### config.mk
export PLATFORM = ihp-sg13g2
export DESIGN_NAME = operand_issuer
export DESIGN_NICKNAME = d
export VERILOG_FILES = /design/src/rtl/operand_issuer.sv
export SDC_FILE = /design/constraint.sdc
export NUM_CORES = 1
export LEC_CHECK = 0
export ABC_AREA = 1
export BUFFER_PORTS_ARGS = -buffer_cell sg13g2_buf_2
export CAP_MARGIN = 20
export CORE_MARGIN = 25
export CORE_UTILIZATION = 40
export CTS_BUF_LIST = sg13g2_buf_4
export CTS_CLUSTER_SIZE = 6
export DETAILED_ROUTE_END_ITERATION = 8
export GPL_ROUTABILITY_DRIVEN = 0
export PLACE_DENSITY = 0.62
export SYNTH_ARGS = -nofsm -noshare
export SYNTH_HDL_FRONTEND = slang
export SYNTH_SLANG_ARGS = --single-unit
### constraint.sdc
create_clock -name clk -period 1.1 [get_ports clk]
set_input_delay 0.11 -clock clk [delete_from_list [all_inputs] [get_ports clk]]
set_output_delay 0.11 -clock clk [all_outputs]
set_load 0.005 [all_outputs]
### src/rtl/operand_issuer.sv
// Transmit side of the fault-tolerant 3-bit adder channel.
// Accepts a request (a, b, op). Drives A/B with odd parity PAR and a one-hot control C.
// Holds them for SETTLE cycles, then samples X/XC and the two-rail code XE.
// Re-issues on a flagged code up to MAX_RETRY times, then returns a checked response.
// Ports:
//   clk, rst                      clock, asynchronous active-high reset
//   req_valid/req_ready           request handshake; req_a, req_b, req_op, inj_par payload
//   A0..A2, B0..B2, PAR, C0..C2   registered operands, parity and one-hot control to adder
//   X0..X2, XC, XE0, XE1          adder sum, carry and two-rail error code
//   rsp_valid/rsp_ready           response handshake
//   rsp_sum, rsp_carry            sampled result
//   rsp_err                       final sample still flagged, or illegal op
//   rsp_mismatch                  good code but result differs from expected
//   rsp_retries                   number of re-issues used
module operand_issuer #(
  parameter int unsigned SETTLE    = 2,  // >= 1
  parameter int unsigned MAX_RETRY = 3   // must fit the 2-bit retry counter
) (
  input  logic       clk,
  input  logic       rst,
  input  logic       req_valid,
  output logic       req_ready,
  input  logic [2:0] req_a,
  input  logic [2:0] req_b,
  input  logic [1:0] req_op,
  input  logic       inj_par,
  output logic       A0,
  output logic       A1,
  output logic       A2,
  output logic       B0,
  output logic       B1,
  output logic       B2,
  output logic       PAR,
  output logic       C0,
  output logic       C1,
  output logic       C2,
  input  logic       X0,
  input  logic       X1,
  input  logic       X2,
  input  logic       XC,
  input  logic       XE0,
  input  logic       XE1,
  output logic       rsp_valid,
  input  logic       rsp_ready,
  output logic [2:0] rsp_sum,
  output logic       rsp_carry,
  output logic       rsp_err,
  output logic       rsp_mismatch,
  output logic [1:0] rsp_retries
);

  localparam logic [1:0] StIdle   = 2'd0;
  localparam logic [1:0] StDrive  = 2'd1;
  localparam logic [1:0] StSample = 2'd2;
  localparam logic [1:0] StResp   = 2'd3;

  localparam int unsigned CntW = (SETTLE > 1) ? $clog2(SETTLE) : 1;
  localparam logic [CntW-1:0] SettleLast = CntW'(SETTLE - 1);
  localparam logic [1:0] MaxRetry = 2'(MAX_RETRY);

  logic [1:0]      state_q, state_d;
  logic [CntW-1:0] cnt_q, cnt_d;
  logic [1:0]      retry_q, retry_d;
  logic [2:0]      a_q, a_d, b_q, b_d, c_q, c_d;
  logic            par_q, par_d;
  logic [3:0]      exp_q, exp_d;
  logic [2:0]      sum_q, sum_d;
  logic            carry_q, carry_d, err_q, err_d, mis_q, mis_d;
  logic [3:0]      exp_calc;

  // Reference result for the self-check; 4 bits, top bit is the carry.
  always_comb begin
    exp_calc = 4'd0;
    case (req_op)
      2'd0:    exp_calc = {1'b0, req_a} + {1'b0, req_b};
      2'd1:    exp_calc = {1'b0, req_a} + {1'b0, ~req_b} + 4'd1;
      2'd2:    exp_calc = {1'b0, ~req_a} + {1'b0, req_b} + 4'd1;
      default: exp_calc = 4'd0;
    endcase
  end

  always_comb begin
    state_d = state_q;
    cnt_d   = cnt_q;
    retry_d = retry_q;
    a_d     = a_q;
    b_d     = b_q;
    c_d     = c_q;
    par_d   = par_q;
    exp_d   = exp_q;
    sum_d   = sum_q;
    carry_d = carry_q;
    err_d   = err_q;
    mis_d   = mis_q;
    unique case (state_q)
      StIdle: begin
        if (req_valid) begin
          retry_d = 2'd0;
          cnt_d   = '0;
          sum_d   = 3'd0;
          carry_d = 1'b0;
          err_d   = 1'b0;
          mis_d   = 1'b0;
          if (req_op == 2'd3) begin
            // Illegal op: nothing is driven, the wires keep their last values.
            err_d   = 1'b1;
            state_d = StResp;
          end else begin
            a_d     = req_a;
            b_d     = req_b;
            par_d   = ~((^req_a) ^ (^req_b)) ^ inj_par;
            c_d     = 3'b001 << req_op;
            exp_d   = exp_calc;
            state_d = StDrive;
          end
        end
      end
      StDrive: begin
        if (cnt_q == SettleLast) begin
          state_d = StSample;
        end else begin
          cnt_d = cnt_q + 1'b1;
        end
      end
      StSample: begin
        sum_d   = {X2, X1, X0};
        carry_d = XC;
        cnt_d   = '0;
        if ({XE1, XE0} == 2'b10) begin
          mis_d   = ({XC, X2, X1, X0} != exp_q);
          state_d = StResp;
        end else if (retry_q < MaxRetry) begin
          retry_d = retry_q + 2'd1;
          state_d = StDrive;
        end else begin
          err_d   = 1'b1;
          state_d = StResp;
        end
      end
      StResp: begin
        if (rsp_ready) begin
          state_d = StIdle;
        end
      end
      default: state_d = StIdle;
    endcase
  end

  always_ff @(posedge clk or posedge rst) begin
    if (rst) begin
      state_q <= StIdle;
      cnt_q   <= '0;
      retry_q <= 2'd0;
      a_q     <= 3'd0;
      b_q     <= 3'd0;
      c_q     <= 3'b001;
      par_q   <= 1'b1;
      exp_q   <= 4'd0;
      sum_q   <= 3'd0;
      carry_q <= 1'b0;
      err_q   <= 1'b0;
      mis_q   <= 1'b0;
    end else begin
      state_q <= state_d;
      cnt_q   <= cnt_d;
      retry_q <= retry_d;
      a_q     <= a_d;
      b_q     <= b_d;
      c_q     <= c_d;
      par_q   <= par_d;
      exp_q   <= exp_d;
      sum_q   <= sum_d;
      carry_q <= carry_d;
      err_q   <= err_d;
      mis_q   <= mis_d;
    end
  end

  assign req_ready    = (state_q == StIdle);
  assign rsp_valid    = (state_q == StResp);
  assign {A2, A1, A0} = a_q;
  assign {B2, B1, B0} = b_q;
  assign {C2, C1, C0} = c_q;
  assign PAR          = par_q;
  assign rsp_sum      = sum_q;
  assign rsp_carry    = carry_q;
  assign rsp_err      = err_q;
  assign rsp_mismatch = mis_q;
  assign rsp_retries  = retry_q;

endmodule
==> metrics.yaml, run 1 <==
cts_buffers: 5
cp_cell_sequence: "nor2_2 -> nand2_2 -> inv_2 -> nand2_2 -> buf_4 -> buf_1 -> nand2_1 -> o21ai_1"
gr-total-overflow: 0
critPathArrivalTime_ps: 1070
avgSynthCellArea_sq_um: 14.8
grt_usage_pct: 4.40
yosys_warnings: 1
synth_ff_type: "dfrbpq_1"
critPathTopFamily: "simple AND/OR/NAND/NOR gates"
die_w_um: 130
finalWirelength_mm: 5.21
drc: 0
drv_slew: 0
io_buffer_count: 38
n_fill_cell: 378
grt_max_degree: 9
power_density_nw_per_um2: 1120
setup_tns_ps: 0
initial_core_util_pct: 42.5
cts_resized: 0
worst-path-buf-inv: 3
status: "completed"
multiInputGateArea_sq_um: 1170
synth_cells: 172
skew_ps: 7.03
drtIter0Drc: 72
grt_pass1_wl_mm: 8.43
clockBufferDepth: 2
dp_hpwl_mm: 4.37
coreArea_sq_um: 5990
synth_cell_types: 23
synth_fp_nets: 191
synth_top_area_share_pct: 48.1
end_kind: "flip-flop"
synth-seq-area-share_pct: 48.1
synth_largest_area_cell: "dfrbpq_1"
cts_setup_buffers: 0
holdWs_ps: 99.8
clock_latency_ps: 200
tightest_slew_ps: 246
start_kind: "flip-flop"
vias: 1209
fp-row-count: 20
p_leak_nw: 197
routedWlPerCell_um: 23.4
period_share_pct: 89.6
taps: 0
peakVddDrop_mv: 5.80
area_growth_pct: 18.5
synth_commonest_cells: "33 x nand2_1, 25 x dfrbpq_1, 18 x o21ai_1"
final_layout_size_suffix_gt1_share_pct: 30.0
fmax_mhz: 1010
syn_area_sq_um: 2550
crit_path_frequent_cell: "nand2_2"
dieArea_sq_um: 16800
rsz0062_at_grt: "no"
avgViaCountPerCell: 5.42
cpPeakStageDelay_ps: 240
cap_viol_max_count: 0
htree_levels: 2
crit_required_ps: 1180
setup_viol: 0
synth_area_leaders: "dfrbpq_1 48%, nand2_1 9.4%, o21ai_1 6.4%"
cp_slowest_cell: "dfrbpq_1"
cp_max_fo: 8
die_y_um: 130
cts_hold_buffers: 0
hold_violations: 0
clock-sinks: 25
hold_path.class: "in -> reg"
ys_ff_latch: 25
grt_pass1_vias: 1289
cts_tree: "done"
ios: 39
ant_nets: 0
final_core_util_pct: 50.4
dr.pass1.iters: 4
path_clk_slew_ps: 50
register_area_sq_um: 1220
antenna_found_initial: 0
fin_nets: 241
slew_headroom_pct: 90.2
crit_type: "reg -> reg"
yosysMostFrequentCell: "nand2_1"
clockRootBuffer: "buf_4"
fin_crit_ps: 986
drv_fanout: 0
n_antenna_cell: 0
[metal layers]
layer | share of wire (%) | wire length, um | up-vias | GRT usage (%)
Metal3 | 40 | 2080 | 23 | 6.31
Metal2 | 57 | 2980 | 522 | 11.8
Metal4 | 3.0 | 156 | 0 | 0.106
Metal5 | 0 | 0 | - | 0
Metal1 | - | - | 664 | -
[sequential cells by signal, summed over array words and instances (netlist names), 2 cells and up]
name / count
c_q: 3
rsp_retries: 2
state_q: 2
a_q: 3
exp_q: 4
rsp_sum: 3
b_q: 3
[worst paths after layout]
check                            from         end  slack (ps)  cells past startpoint
setup / recovery           state_q[0]      b_q[2]         110                      8
hold / removal                     X0  rsp_sum[0]         100                      3
setup reg to reg           state_q[0]      b_q[2]         110                      8
hold reg to reg            rsp_sum[0]  rsp_sum[0]         290                      2
max in group asynchronous         rst   rsp_carry         510                      3
min in group asynchronous         rst      c_q[2]         270                      2
[cells in the final DEF, fill, tap and decap left out, drive strengths merged, types with 2 or more instances in the layout]
master	netlist	final
nand3	9	9
nand2b	6	6
xnor2	6	6
xor2	6	6
nor2	14	14
buf	2	50
a21oi	8	8
o21ai	18	18
nor2b	3	3
inv	22	25
nand3b	2	2
dfrbpq	25	25
mux2	2	2
nand2	45	45
[tightest hold or removal path, delay by kind of cell]
kind / cells / cell delay [ps]
AO/OA/AOI/OAI: 1 / 50
buffers and inverters: 2 / 90
[metrics by stage]
stage | cells | instance area [sq um] | total power [mW] | setup WS (ps)
after global routing | 223 | 3020 | 3.61 | 11.7
after CTS | 223 | 3010 | 3.41 | 103
after detailed placement | 215 | 2920 | 3.03 | 115
after global placement | 215 | 2920 | 3.00 | 174
final | 223 | 3020 | 3.37 | 114
after floorplan | 172 | 2550 | 2.56 | 255
[area by class of cell]
type	count	area share, %
sequential	25	40.6
clock buffer	5	2.41
inverter	22	4.27
multi-input combinational	123	38.7
clock inverter	3	0.542
timing repair buffer	45	13.4
[power breakdown]
part	internal (mW)	total (mW)	switching, mW
clock	0.176	0.380	0.204
sequential	1.83	2.00	0.179
combinational	0.480	0.985	0.505
total	2.48	3.37	0.888
[cells by family after synthesis]
group	count (synthesis)	synth area share (%)
buf+inv	24	5.99
mux	2	1.43
xor+xnor	12	6.84
compound gates	28	10.2
flops	25	48.1
simple gates	81	27.4
(Power assumes the default switching activity.)
==> inputs of run 2 (changes only) <==
ABC_AREA = not set   (was 1)
==> run 2 against run 1 <==
  * Area after synthesis increased by 3.8%
  * Register-to-register slack worse by 20 ps
  * Total power rose by 0.87%
  * Largest power group unchanged
  * Largest cell class unchanged
==> metrics.yaml, run 2 <==
status: "completed"
fp-row-count: 21
avgViaCountPerCell: 5.87
hold_path.class: "in -> reg"
synth_cell_types: 29
final_layout_size_suffix_gt1_share_pct: 24.1
ys_ff_latch: 25
cts_resized: 0
synth-seq-area-share_pct: 46.3
skew_ps: 4.92
comb_power_share_pct: 30.7
wl_metal2_mm: 2.79
path_clk_slew_ps: 50
switching_share_pct: 25.2
synth_fp_nets: 182
cap_viol_max_count: 0
cp.depth: 5
cp_slowest_cell: "dfrbpq_1"
fmax_mhz: 997
setup_tns_ps: 0
io_buffer_count: 38
regMostFlops: "exp_q"
routedWlPerCell_um: 24.5
crit_required_ps: 1180
clockRootBuffer: "buf_4"
drv_fanout: 0
antenna_found_initial: 0
largest_reg_flops: 4
cp_cell_sequence: "nand2b_1 -> nand2b_2 -> nor2b_2 -> buf_1 -> mux2_1"
dieArea_sq_um: 17200
cts_buffers: 5
area_growth_pct: 15.4
ant_nets: 0
taps: 0
clock-sinks: 25
critical_path.startpoint: "state_q[0]"
worstReg2RegStart: "state_q[0]"
fin_nets: 230
power_switching_mw: 0.856
end_kind: "flip-flop"
grt_pass1_vias: 1256
cts_tree: "done"
hold_path_end: "rsp_sum[0]"
grt_usage_pct: 4.08
dp_hpwl_mm: 4.30
layout_commonest_cell: "buf_2"
hold_violations: 0
holdPathStages: 3
drv_slew: 0
clockBufferDepth: 2
tightest_slew_ps: 260
die_w_um: 131
drc: 0
r2r_cells: 5
dr.pass1.iters: 4
yosysMostFrequentCell: "dfrbpq_1"
synth_ff_type: "dfrbpq_1"
syn_area_sq_um: 2640
worst-path-buf-inv: 1
ff2ff_setup_slack_ps: 100
coreArea_sq_um: 6400
synth_largest_area_cell: "dfrbpq_1"
p_clk_share_pct: 11.0
wl_metal3_mm: 2.32
holdCritStartpoint: "X0"
p_int_mw: 2.54
grt_pass1_wl_mm: 7.88
critPathArrivalTime_ps: 1080
die_y_um: 131
period_share_pct: 91.2
initial_core_util_pct: 41.3
cp_max_fo: 5
vias: 1245
cts_setup_buffers: 0
drtIter0Drc: 56
synth_commonest_cells: "25 x dfrbpq_1, 18 x nor2_1, 17 x inv_1"
power_density_nw_per_um2: 1110
gr-total-overflow: 0
synth_area_leaders: "dfrbpq_1 46%, nor2_1 4.9%, xnor2_1 4.9%"
final_core_util_pct: 47.6
grt_max_degree: 9
htree_levels: 2
r2r_end: "b_q[0]"
p_seq_share_pct: 58.3
ios: 39
p_leak_nw: 224
peakVddDrop_mv: 6.81
yosys_warnings: 1
cts_hold_buffers: 0
avgSynthCellArea_sq_um: 16.2
synth_cells: 163
crit_type: "reg -> reg"
clock_latency_ps: 190
synth_top_area_share_pct: 46.3
setup_viol: 0
n_fill_cell: 385
final_cell_mix: "40 x buf_2, 25 x dfrbpq_1, 20 x inv_1"
rsz0062_at_grt: "no"
n_antenna_cell: 0
finalWirelength_mm: 5.19
start_kind: "flip-flop"
slew_headroom_pct: 89.6
cpPeakStageDelay_ps: 180
critPathTopFamily: "simple AND/OR/NAND/NOR gates"
wl_metal4_um: 84
fin_crit_ps: 1000
-- run 2: final cells by class --
| cell class | count | area (sq um) | share of cell area (%) |
|---|---|---|---|
| timing repair buffer | 50 | 452 | 14.8 |
| multi-input combinational | 112 | 1190 | 39.1 |
| sequential | 25 | 1220 | 40.2 |
| clock inverter | 3 | 16.3 | 0.535 |
| inverter | 17 | 92.5 | 3.03 |
| clock buffer | 5 | 72.6 | 2.38 |
-- run 2: power by group through the flow --
stage	Combinational, mW	Clock (mW)	Sequential (mW)
final	1.04	0.374	1.98
after global routing	1.17	0.417	2.03
after CTS	1.07	0.384	1.99
after detailed placement	1.06	0	2.01
after global placement	1.05	0	1.99
after floorplan	0.647	0	1.97
-- run 2: kinds of logic (layout without fill, tap and decap cells) --
kind of cell	count (synthesis)	after routing	synth area share, %
XOR/XNOR	14	14	7.69
flip-flops	25	25	46.3
AO/OA/AOI/OAI	36	36	13.9
AND/OR/NAND/NOR	55	55	17.9
multiplexers	7	7	5.63
buffers and inverters	26	75	8.58
-- run 2: worst max path at each step --
stage               end  slack [ps]
2_1_floorplan    b_q[0]         210
3_3_place_gp   exp_q[1]         120
3_5_place_dp     b_q[0]         110
4_1_cts          b_q[0]         100
5_1_grt          b_q[0]          20
6_report         b_q[0]         100
-- run 2: routing by layer --
metal	share of wire (%)	up-vias	GRT usage, %
Metal3	45	17	6.71
Metal1	-	664	-
Metal4	1.6	0	0
Metal2	54	564	9.96
Metal5	0	-	0
-- run 2: stage by stage --
step	setup slack [ps]	hold WS (ps)	instances	power [mW]	instance area [sq um]
floorplan	209	226	163	2.61	2640
global placement	117	285	204	3.04	2960
detailed placement	110	287	204	3.07	2960
CTS	97.9	113	212	3.44	3050
global route	17.5	118	212	3.61	3050
finish	96.9	122	212	3.40	3050
-- run 2: worst register-to-register path: stages, from the launching register on --
cell and delay [ps]:
dfrbpq_1 180, nand2b_1 100, nand2b_2 150, nor2b_2 120
buf_1 150, mux2_1 180
==> inputs of run 3 (changes only) <==
GPL_TIMING_DRIVEN = 0   (was not set)
==> run 3 against run 2 <==
  * Wire length increased by 3.0%
  * Cell count up 3.3%
  * Flip-flop and latch count did not move
  * Sequential share of layout area is 1.6 points lower
  * Highest routed layer unchanged
==> metrics.yaml, run 3 (synthesized netlist as in run 2, its figures left out) <==
period_share_pct: 95.8
cts_hold_buffers: 0
dieArea_sq_um: 17200
avgViaCountPerCell: 5.62
clock-sinks: 25
crit_path_frequent_cell: "buf_8"
setup_viol: 0
finalPower_mw: 3.48
io_buffer_count: 35
cp_cell_sequence: "nand2b_1 -> nand2b_2 -> nor2b_2 -> buf_8 -> buf_8 -> buf_4 -> mux2_1"
htree_levels: 2
slew_headroom_pct: 90.6
gr-total-overflow: 0
power_density_nw_per_um2: 1100
grt_usage_pct: 4.27
grt_pass1_vias: 1316
ff2ff_setup_slack_ps: 50
critical_path.startpoint: "state_q[0]"
worst-path-buf-inv: 3
r2r_cells: 7
dp_hpwl_mm: 4.36
end_kind: "flip-flop"
drv_fanout: 0
p_leak_nw: 216
largest_reg_flops: 4
worst_slack_ps: 46.2
worstReg2RegStart: "state_q[0]"
initial_core_util_pct: 41.3
n_antenna_cell: 0
regMostFlops: "exp_q"
critPathTopFamily: "simple AND/OR/NAND/NOR gates"
die_w_um: 131
dr.pass1.iters: 4
clockBufferDepth: 2
final_layout_size_suffix_gt1_share_pct: 26.0
vias: 1231
clockRootBuffer: "buf_4"
fp-row-count: 21
setup_tns_ps: 0
path_clk_slew_ps: 50
final_core_util_pct: 49.6
finalWirelength_mm: 5.34
coreArea_sq_um: 6400
grt_max_degree: 9
fin_nets: 237
cp_slowest_cell: "dfrbpq_1"
cts_tree: "done"
critPathArrivalTime_ps: 1140
peakVddDrop_mv: 5.57
cap_viol_max_count: 0
hold_violations: 0
r2r_end: "b_q[0]"
taps: 0
routedWlPerCell_um: 24.4
clock_latency_ps: 200
n_fill_cell: 393
hold_path_end: "b_q[1]"
final_cell_mix: "41 x buf_2, 25 x dfrbpq_1, 20 x inv_1"
place_area_sq_um: 3030
hold_path.class: "in -> reg"
area_growth_pct: 20.2
dp.cells: 208
holdCritStartpoint: "req_b[1]"
cpPeakStageDelay_ps: 190
drtIter0Drc: 57
post-place-ws_ps: -101
ios: 39
holdWs_ps: 111
start_kind: "flip-flop"
status: "completed"
skew_ps: 6.01
tightest_slew_ps: 236
cp_max_fo: 8
drc: 0
drv_slew: 0
die_y_um: 131
crit_required_ps: 1180
finalNonFillerCells: 219
cts_buffers: 5
layout_commonest_cell: "buf_2"
holdPathStages: 2
fmax_mhz: 949
crit_type: "reg -> reg"
grt_pass1_wl_mm: 8.31
ant_nets: 0
fin_crit_ps: 1050
antenna_found_initial: 0
post-route-cell-area_sq_um: 3180
[run 3: metal layers]
metal / track usage, % / wire [um] / vias to the layer above
Metal5: 0 / 0 / -
Metal4: 0 / 21 / 0
Metal3: 6.73 / 2320 / 12
Metal2: 10.8 / 3000 / 540
Metal1: - / - / 679
[run 3: cell type report]
cell class	count	area (sq um)	area share (%)
sequential	25	1220	38.5
clock buffer	5	72.6	2.28
inverter	17	92.5	2.91
timing repair buffer	48	423	13.3
clock inverter	3	16.3	0.514
buffer	9	143	4.51
multi-input combinational	112	1200	37.9
[run 3: worst max path at each step]
stage	cells past startpoint	end	slack (ps)
after floorplan	6	b_q[0]	210
after global placement	5	exp_q[1]	90
after detailed placement	8	b_q[0]	-100
after CTS	7	b_q[0]	3
after global routing	7	b_q[0]	-2
final	7	b_q[0]	50
[run 3: repair_timing]
| action | CTS | global route |
|---|---|---|
| setup buffers | 1 | 2 |
| endpoints found under the setup margin | 5 | 6 |
| resized for setup | 1 | 6 |
[run 3: power by group]
part | internal (mW) | switching (mW) | total [mW]
combinational | 0.604 | 0.524 | 1.13
clock | 0.176 | 0.199 | 0.376
sequential | 1.82 | 0.152 | 1.98
